--- src/rtl/control_unit.sv ---
// control_unit
//
// Hardwired sequencer for ALUSystem. It steps through CLR, F0, F1, EX0, (EX1) and HALT,
// and drives every datapath control from the state register, IROut and an internal Z copy.
//
// Ports:
//   Clock, Reset            rising-edge clock, asynchronous active-high reset
//   IROut[15:0]             instruction: [15:12] opcode, [11:10] RD, [9:8] RS, [7:0] imm
//   ALUOutFlag[3:0]         {Z,C,N,O}; only Z is used, and only as next-state input
//   RF_*                    register-file selects (RF_RegSel is active low, bit3 = R1)
//   ALU_FunSel              0000 pass A, 0100 A+B, 0110 A-B
//   ARF_*                   address-register-file selects (ARF_RegSel active low {PC,AR,SP})
//   IR_LH/IR_Enable/IR_Funsel  instruction-register load controls
//   Mem_WR, Mem_CS          memory write strobe and active-low chip select
//   MuxASel/MuxBSel/MuxCSel datapath source muxes
//   Halted, State           status: State encodes CLR=0 F0=1 F1=2 EX0=3 EX1=4 HALT=5
module control_unit (
    input  logic        Clock,
    input  logic        Reset,
    input  logic [15:0] IROut,
    input  logic [3:0]  ALUOutFlag,
    output logic [1:0]  RF_OutASel,
    output logic [1:0]  RF_OutBSel,
    output logic [1:0]  RF_FunSel,
    output logic [3:0]  RF_RegSel,
    output logic [3:0]  ALU_FunSel,
    output logic [1:0]  ARF_OutCSel,
    output logic [1:0]  ARF_OutDSel,
    output logic [1:0]  ARF_FunSel,
    output logic [2:0]  ARF_RegSel,
    output logic        IR_LH,
    output logic        IR_Enable,
    output logic [1:0]  IR_Funsel,
    output logic        Mem_WR,
    output logic        Mem_CS,
    output logic [1:0]  MuxASel,
    output logic [1:0]  MuxBSel,
    output logic        MuxCSel,
    output logic        Halted,
    output logic [2:0]  State
);

    typedef enum logic [2:0] {
        StClr  = 3'd0,
        StF0   = 3'd1,
        StF1   = 3'd2,
        StEx0  = 3'd3,
        StEx1  = 3'd4,
        StHalt = 3'd5
    } stateT;

    localparam logic [3:0] OpLdi = 4'h1;
    localparam logic [3:0] OpLd  = 4'h2;
    localparam logic [3:0] OpSt  = 4'h3;
    localparam logic [3:0] OpAdd = 4'h4;
    localparam logic [3:0] OpSub = 4'h5;
    localparam logic [3:0] OpBra = 4'h6;
    localparam logic [3:0] OpBne = 4'h7;
    localparam logic [3:0] OpHlt = 4'hF;

    stateT      stateQ, stateD;
    logic       zfQ, zfD;
    logic [3:0] opcode;
    logic [1:0] rd, rs;
    logic [3:0] rdEnN;

    assign opcode = IROut[15:12];
    assign rd     = IROut[11:10];
    assign rs     = IROut[9:8];
    // Active-low one-hot enable for RD: R1 sits on bit 3.
    assign rdEnN  = ~(4'b1000 >> rd);

    // The immediate is routed by the datapath, and only Z matters here.
    logic unusedBits;
    assign unusedBits = ^{IROut[7:0], ALUOutFlag[2:0]};

    always_ff @(posedge Clock or posedge Reset) begin
        if (Reset) begin
            stateQ <= StClr;
            zfQ    <= 1'b0;
        end else begin
            stateQ <= stateD;
            zfQ    <= zfD;
        end
    end

    always_comb begin
        RF_OutASel  = 2'b00;
        RF_OutBSel  = 2'b00;
        RF_FunSel   = 2'b00;
        RF_RegSel   = 4'b1111;
        ALU_FunSel  = 4'b0000;
        ARF_OutCSel = 2'b00;
        ARF_OutDSel = 2'b00;
        ARF_FunSel  = 2'b00;
        ARF_RegSel  = 3'b111;
        IR_LH       = 1'b0;
        IR_Enable   = 1'b0;
        IR_Funsel   = 2'b00;
        Mem_WR      = 1'b0;
        Mem_CS      = 1'b1;
        MuxASel     = 2'b00;
        MuxBSel     = 2'b00;
        MuxCSel     = 1'b0;
        stateD      = stateQ;
        zfD         = zfQ;

        case (stateQ)
            StClr: begin
                RF_RegSel  = 4'b0000;
                RF_FunSel  = 2'b11;
                ARF_RegSel = 3'b000;
                ARF_FunSel = 2'b11;
                stateD     = StF0;
            end
            StF0, StF1: begin
                // IR byte <- M[PC] and PC++ on the same edge.
                ARF_OutDSel = 2'b00;
                Mem_CS      = 1'b0;
                IR_Enable   = 1'b1;
                IR_LH       = (stateQ == StF1);
                IR_Funsel   = 2'b10;
                ARF_RegSel  = 3'b011;
                ARF_FunSel  = 2'b01;
                stateD      = (stateQ == StF0) ? StF1 : StEx0;
            end
            StEx0, StEx1: begin
                stateD = StF0;
                case (opcode)
                    OpLdi: begin
                        MuxASel   = 2'b10;
                        RF_FunSel = 2'b10;
                        RF_RegSel = rdEnN;
                    end
                    OpLd, OpSt: begin
                        if (stateQ == StEx0) begin
                            // AR <- imm, memory access follows in EX1.
                            MuxBSel    = 2'b10;
                            ARF_FunSel = 2'b10;
                            ARF_RegSel = 3'b101;
                            stateD     = StEx1;
                        end else if (opcode == OpLd) begin
                            ARF_OutDSel = 2'b01;
                            Mem_CS      = 1'b0;
                            MuxASel     = 2'b01;
                            RF_FunSel   = 2'b10;
                            RF_RegSel   = rdEnN;
                        end else begin
                            // ALU passes RS through to the memory data input.
                            RF_OutASel  = rs;
                            ARF_OutDSel = 2'b01;
                            Mem_CS      = 1'b0;
                            Mem_WR      = 1'b1;
                        end
                    end
                    OpAdd, OpSub: begin
                        RF_OutASel = rd;
                        RF_OutBSel = rs;
                        ALU_FunSel = (opcode == OpAdd) ? 4'b0100 : 4'b0110;
                        MuxASel    = 2'b00;
                        RF_FunSel  = 2'b10;
                        RF_RegSel  = rdEnN;
                        zfD        = ALUOutFlag[3];
                    end
                    OpBra, OpBne: begin
                        if (opcode == OpBra || !zfQ) begin
                            MuxBSel    = 2'b10;
                            ARF_FunSel = 2'b10;
                            ARF_RegSel = 3'b011;
                        end
                    end
                    OpHlt: stateD = StHalt;
                    default: ;
                endcase
            end
            StHalt: stateD = StHalt;
            default: stateD = StClr;
        endcase
    end

    assign Halted = (stateQ == StHalt);
    assign State  = stateQ;

endmodule

--- config.mk ---
export PLATFORM = asap7
export DESIGN_NAME = control_unit
export DESIGN_NICKNAME = d
export VERILOG_FILES = /design/src/rtl/control_unit.sv
export SDC_FILE = /design/constraint.sdc
export NUM_CORES = 1
export LEC_CHECK = 0
export BUFFER_PORTS_ARGS = -buffer_cell BUFx4_ASAP7_75t_R
export CAP_MARGIN = 20
export CORE_AREA = 1.5 1.5 6.2 6.4
export CORNER = BC
export CTS_BUF_LIST = BUFx4_ASAP7_75t_R BUFx8_ASAP7_75t_R BUFx16f_ASAP7_75t_R
export DETAILED_ROUTE_END_ITERATION = 8
export DIE_AREA = 0 0 7.7 7.9
export GPL_TIMING_DRIVEN = 0
export PLACE_DENSITY_LB_ADDON = 0.08
export SETUP_SLACK_MARGIN = 30.0
export SLEW_MARGIN = 40
export SYNTH_ARGS = -nofsm -noshare
export SYNTH_HDL_FRONTEND = slang
export SYNTH_SLANG_ARGS = --single-unit
export TNS_END_PERCENT = 1
--- constraint.sdc ---
# times in ps, capacitances in fF
create_clock -name Clock -period 370 [get_ports Clock]
set_input_delay 74 -clock Clock [delete_from_list [all_inputs] [get_ports Clock]]
set_output_delay 74 -clock Clock [all_outputs]
set_load 0.5 [all_outputs]
Word-level counts from Yosys, hierarchy flattened:

Cells that the tools add are included.

* bits in registers: 4
* bits of input ports: 22
* output and inout port bits: 38

* equal/unequal tests: 13
* shift operators: 1
* multiplexer cells: 47
* bitwise gates (word level): 1
* reduce and logical (&&, ||, !) cells: 10

Operators with widths (number)
* $mux W2: 14
* $pmux W2 S2: 5
* $eq A4 B3 Y1 const B: 4
* $pmux W4 S2: 2
* $mux W1: 14
* $mux W3: 4
* $pmux W3 S2: 2
* $pmux W3 S4: 1
* $reduce_or A2 Y1: 5
* $pmux W3 S3: 1
* $eq A4 B2 Y1 const B: 2
* $mux W4: 2
* $eq A3 B2 Y1 const B: 2
* $eq A3 B3 Y1 const B: 2
* $pmux W2 S3: 1
* $eq A4 B1 Y1 const B: 1
* $eq A4 B4 Y1 const B: 1
* $not A4 Y4: 1
* $shr A4 B2 Y4 const A: 1
* $eq A3 B1 Y1 const B: 1
* $logic_not A3 Y1: 1
* $reduce_or A3 Y1: 1
* $pmux W1 S2: 1
* $reduce_and A2 Y1: 1
* other kinds (2): 2

Depth between registers and ports, before layout:

Gate-level depths: netlist of the first run.

* word-level depth: 6
* mapped depth: 6

Worst setup path before layout of the first run:

OpenSTA, ideal clock, no wires.

* kind: input to output
* start point: in IROut[14]
* end point: out MuxBSel[1]
* data arrival time: 160.7 ps
* required time: 296.0 ps
* setup slack: 135.3 ps
* stages on the path: 5
* path buffers: 1
* path through: BUFx3 NOR2x1 AND4x2 AO21x1 AND2x2

* cells in the longest elaborated chain, start to end: 5
* elaborated cells between the ends (all ways): 10

RTL lines
* start: declaration: line 20 `input logic [15:0] IROut,`
* $eq A4 B3 Y1: line 129, 166
* $logic_or A1 B1 Y1: line 166 `if (opcode == OpBra || !zfQ) begin`
* $mux W2: line 166
* $pmux W2 S2 (*): line 129 `case (opcode)`
* $mux W2 (*): line 108 `case (stateQ)`
* end: declaration: line 37 `output logic [1:0] MuxBSel,`

Every way passes the cells marked *; elsewhere a longest branch is shown, timed or not.

Worst setup path in the final report of the first run:

* start point: reg stateQ[1], in the netlist State[1]
* end point: out RF_OutASel[1]

* cells in the longest elaborated chain, start to end: 4
* elaborated cells between the ends (all ways): 6

RTL lines
* start: declaration: line 61 `stateT stateQ, stateD;`
* start signal: assignment: line 79 `stateQ <= StClr;`
* start signal: assignment: line 82 `stateQ <= stateD;`
* $eq A3 B2 Y1: line 108, 136
* $mux W2: line 136 `if (stateQ == StEx0) begin`
* $pmux W2 S2: line 129
* $mux W2 (*): line 108
* end: declaration: line 22 `output logic [1:0] RF_OutASel,`

Marks and branches as above.

==> run metrics, run 1 <==
outcome finished clean; Worst Max-Slew Pin Slew 48.0 ps; Hold Buf Count CTS 0; Die Area 60.8 sq um; Req. time, crit path 296 ps; global-route wire length before repair 415 um; FF-to-FF setup slack 210 ps; clk sinks 4; fin nets 160; routed wire length 259 um; # rows 17; type of the worst min-delay path in2async; most frequent cells in the layout BUFx4 (41), AO21x1 (10), BUFx2 (10); post-synthesis register bit count 4; Cell Int Power 167 uW; post-synthesis compound-gate area fraction 0.285; combinational power share 0.756; drt drc 0; ant diodes 0; die width 7.70 um; Syn Std Cell Area 9.04 sq um; CTS tree built; gr ovfl total 0; mean post-synth cell area 0.106 sq um; Seq pwr share 0.145; Final setup viols 0; H-tree Lvls 1; drt first pass iters 2; DR iter-0 viols 17; RSZ-0062 raised after global routing no; Distinct cells, synth 27; Buffers on Ports 38; CP arrival 203 ps; Num CTS Buffers 3; deepest clock path buffer count 2; routed via count 881; Routed Antenna Nets 0; top-level port count 60; largest family of logic cells by synthesized area simple AND/OR/NAND/NOR gates; yosys warns 1; startpoint types flip-flop; via-per-instance ratio 5.18; switch share 0.359; crit-path max FO 7; Fmax 3.61 GHz; CP Capture Type output port; chip height 7.90 um; maximum VDD drop 6.71 mV; Final Hold Viols 0; PD cells 17800 nW/um^2; post-synthesis adder-cell area fraction 0; Leak 0.0103 uW; Clock Latency Late Sink 33 ps; Post-CTS Setup Repair Bufs 0; Period Utilization, post-route 0.748; Final min period 277 ps; mean routed wirelength per cell 1.52 um; largest net degree at the start of global routing 10; DP Area 14.3 sq um; core area 21.3 sq um; sequential share of the synthesized area 0.168; HPWL Detailed 232 um; Worst-path clk slew 7 ps; crit path kind reg2out; max-cap violations 0; max-slew violation count 0; XOR/XNOR Fraction of Synth Area 0.0177; PostCTS Resize Cnt 0; power share of the clock group 0.099; relative slew slack 0.850; post-synthesis instance total 85; Max Clock Skew 0.427 ps; Initial Util 0.424; GRT Util Overall 0.0549; synth-to-layout area growth 62.1%; root buffer cell BUFx4; Switch Pwr 93.5 uW; most common cell after layout, fill and taps aside BUFx4; number of global-route vias before repair 926; RD Place Congestion 0.499; Simple-Gate Fraction of Synth Area 0.323; Design Area, Final 14.7 sq um; share of cells above drive strength 1 0.566; total negative slack 0 ps
per-layer routing:
metal	GRT usage	up-vias	part of all wire	wire length, um
M6	0	0	0	0
M7	0	-	0	0
M1	-	361	-	-
M4	0.0239	35	0.093	24
M3	0.111	62	0.48	125
M2	0.0907	423	0.30	77
M5	0.0438	0	0.12	32
critical path: stages, from the launching register on:
cell	delay (ps)
DFFASRHQNx1	58
NOR2x1	27
NAND2x2	18
AOI21x1	19
AO32x1	27
BUFx4	18
state kept, by name, summed over array words and instances, names as in the netlist:
signal / count
State: 3
zfQ: 1
path summary, 6_finish.rpt:
check,end,start,cells after the start
max,RF_OutASel[1],State[1]$_DFF_PP0_,5
min,zfQ$_DFFE_PP0P_,Reset,2
max reg2reg,State[2]$_DFF_PP0_,State[0]$_DFF_PP0_,4
min reg2reg,zfQ$_DFFE_PP0P_,zfQ$_DFFE_PP0P_,2
max in group asynchronous,State[1]$_DFF_PP0_,Reset,2
min in group Clock,zfQ$_DFFE_PP0P_,zfQ$_DFFE_PP0P_,2
synthesized netlist by cell type:
library cell / count / share of area
DFFASRHQNx1: 4 / 0.17
TIELOx1: 1 / 0.0048
AOI21x1: 3 / 0.039
OAI21x1: 3 / 0.039
AND4x2: 1 / 0.013
INVx6: 1 / 0.013
BUFx3: 1 / 0.0097
INVx1: 8 / 0.039
OA21x2: 3 / 0.034
AND2x2: 7 / 0.068
NOR2x1: 7 / 0.068
AND4x1: 2 / 0.023
TIEHIx1: 1 / 0.0048
BUFx4f: 1 / 0.013
BUFx2: 10 / 0.081
NAND2x2: 2 / 0.032
INVx4: 1 / 0.0097
BUFx6f: 2 / 0.032
AND3x1: 5 / 0.048
OR2x2: 1 / 0.0097
AO21x1: 10 / 0.097
AND2x4: 2 / 0.032
XOR2x2: 1 / 0.018
AO211x2: 1 / 0.026
OA211x2: 2 / 0.026
NAND2x1: 3 / 0.029
AO32x1: 2 / 0.026
power groups by stage:
stage / registers, uW / clock network (uW) / logic (uW)
after floorplan: 36.5 / 0 / 110
after global placement: 38.1 / 0 / 198
after detailed placement: 38.4 / 0 / 199
after CTS: 38.1 / 25.8 / 200
after global routing: 39.0 / 26.7 / 207
final: 37.8 / 25.8 / 197
cell families after synthesis:
| logic type | count (synthesis) |
|---|---|
| and+or+nand+nor | 30 |
| AOI/OAI and AO/OA | 24 |
| buffers and inverters | 24 |
| DFF | 4 |
| other | 2 |
| xor gates and xnor gates | 1 |
cell type report:
class	instances	area, sq um
timing repair buffer	38	3.88
tie	12	0.525
sequential	4	1.52
inverter	10	0.554
tap	34	0.991
clock buffer	3	0.306
multi-input combinational	55	5.66
fill	138	6.66
buffer	14	1.22
stage by stage:
stage               total power (uW)  setup WS (ps)  instances  hold slack (ps)  utilization
detailed placement               238            109        167             51.7        0.673
floorplan                        146            135         95             48.2            -
global placement                 236            110        167             52.2        0.673
CTS                              264           92.7        170             49.5        0.687
global route                     273           86.2        170             49.3        0.687
finish                           261           93.3        170             49.2        0.687
Note: power is estimated with default switching activity, not from simulation.
==> run 2, diff against run 1 <==
Settings changed: CORE_AREA 1.5 1.5 6.2 6.4 to 1.5 1.5 6.7 6.9, DIE_AREA 0 0 7.7 7.9 to 0 0 8.2 8.4.
Clock period 370 ps to 222 ps, I/O delays scaled along.
==> run metrics, run 2 (synthesis results as in run 1) <==
outcome complete, but fails checks; violated checks setup timing; type of the worst min-delay path in2async; root buffer cell BUFx4; ant diodes 0; global-route wire length before repair 430 um; Final setup viols 15; drt drc 0; number of global-route vias before repair 936; Worst-path clk slew 7 ps; routed wire length 260 um; routed via count 889; die width 8.20 um; Reg-to-Reg End State[2]$_DFF_PP0_; Buffers on Ports 38; fin nets 167; Seq. cell area 1.52 sq um; WHS 19.3 ps; Hold Buf Count CTS 0; CP Capture Type output port; GRT Util Overall 0.0493; Routed Antenna Nets 0; CTS tree built; # rows 19; Fmax 4.27 GHz; Reg-to-Reg Start State[0]$_DFF_PP0_; Period Utilization, post-route 1.05; relative slew slack 0.886; deepest clock path buffer count 2; most frequent cells in the layout BUFx4 (33), BUFx2 (10), AO21x1 (9); startpoint types flip-flop; CP arrival 190 ps; gr ovfl total 0; total chip power 489 uW; crit path kind reg2out; FF-to-FF setup slack 71 ps; Multi-input gate area 5.73 sq um; Reg2Reg Depth 4; max-slew violation count 0; RSZ-0062 raised after global routing yes; max FFs per register 3; most common cell after layout, fill and taps aside BUFx4; H-tree Lvls 1; RD Place Congestion 0.501; mean routed wirelength per cell 1.44 um; max-cap violations 0; HPWL Detailed 223 um; Leak 0.0112 uW; largest net degree at the start of global routing 10; crit-path max FO 5; PD cells 31200 nW/um^2; Initial Util 0.340; Req. time, crit path 178 ps; min setup slack post-route -12.0 ps; core area 26.6 sq um; share of cells above drive strength 1 0.594; via-per-instance ratio 4.91; Die Area 68.9 sq um; DR iter-0 viols 1; Final Hold Viols 0; drt first pass iters 2; synth-to-layout area growth 73.5%; Worst Max-Slew Pin Slew 36.6 ps; Final min period 234 ps; Clock Latency Late Sink 33 ps; FILL cells 186; top-level port count 60; clk sinks 4; chip height 8.40 um; maximum VDD drop 14.5 mV; Num CTS Buffers 3; Max Clock Skew 0.437 ps
run 2: cell count changes in the layout (fill, tap and decap cells not counted), moves of 3 or more:
cell / delta
BUFx4: -8
BUFx3: +6
BUFx6f: +3
BUFx4f: +6
run 2: layer usage:
layer | GRT usage | wire, um | vias up
M7 | 0 | 0 | -
M3 | 0.0986 | 119 | 56
M5 | 0.0363 | 28 | 0
M6 | 0 | 0 | 0
M4 | 0.0183 | 21 | 35
M2 | 0.0892 | 90 | 423
M1 | - | - | 375
run 2: what timing repair did:
action / in CTS / in global routing
endpoints found under the setup margin: 27 / 29
pin swaps: 10 / 3
gates resized for setup: 14 / 0
setup buffers: 7 / 0
gates cloned: 0 / 0
run 2: layout make-up:
| type | count | share of cell area |
|---|---|---|
| Tie cell | 12 | 0.0335 |
| Buffer | 14 | 0.0799 |
| Clock buffer | 3 | 0.0195 |
| Inverter | 10 | 0.0353 |
| Tap cell | 38 | 0.0706 |
| Multi-Input combinational cell | 55 | 0.365 |
| Timing Repair Buffer | 45 | 0.299 |
| Sequential cell | 4 | 0.0967 |
run 2: critical path: stages, from the launching register on:
cell and delay [ps]:
DFFASRHQNx1 52, AND2x4 25, AND2x4 15, AND3x1 13, BUFx6f 14, AO32x1 23, BUFx4f 14
run 2: power breakdown:
group	switching (uW)	leakage, uW	internal, uW	total (uW)
clock network	10.4	0.000228	31.9	42.3
logic	143	0.0105	246	389
registers	13.9	0.000464	44.0	57.9
total	168	0.0112	322	489
run 2: stage by stage:
step	setup TNS, ps	cells	cell area [sq um]	worst slack, ps	utilization
2_1_floorplan	0	95	9.48	35.4	-
3_3_place_gp	0	171	14.5	10.6	0.544
3_5_place_dp	0	171	14.5	10.3	0.544
4_1_cts	-95.0	181	15.7	-11.2	0.590
5_1_grt	-191	181	15.7	-17.0	0.590
6_report	-99.8	181	15.7	-12.0	0.590
run 2: worst max path at each step:
stage	startpoint	to	slack, ps	depth (start not counted)
6_report	State[1]$_DFF_PP0_	RF_OutASel[1]	-12	6
5_1_grt	State[1]$_DFF_PP0_	RF_OutASel[1]	-17	6
4_1_cts	State[1]$_DFF_PP0_	RF_OutASel[0]	-11	6
3_5_place_dp	State[1]$_DFF_PP0_	RF_OutASel[0]	10	5
3_3_place_gp	State[1]$_DFF_PP0_	RF_OutASel[0]	11	6
2_1_floorplan	State[1]$_DFF_PP0_	RF_OutASel[0]	35	5
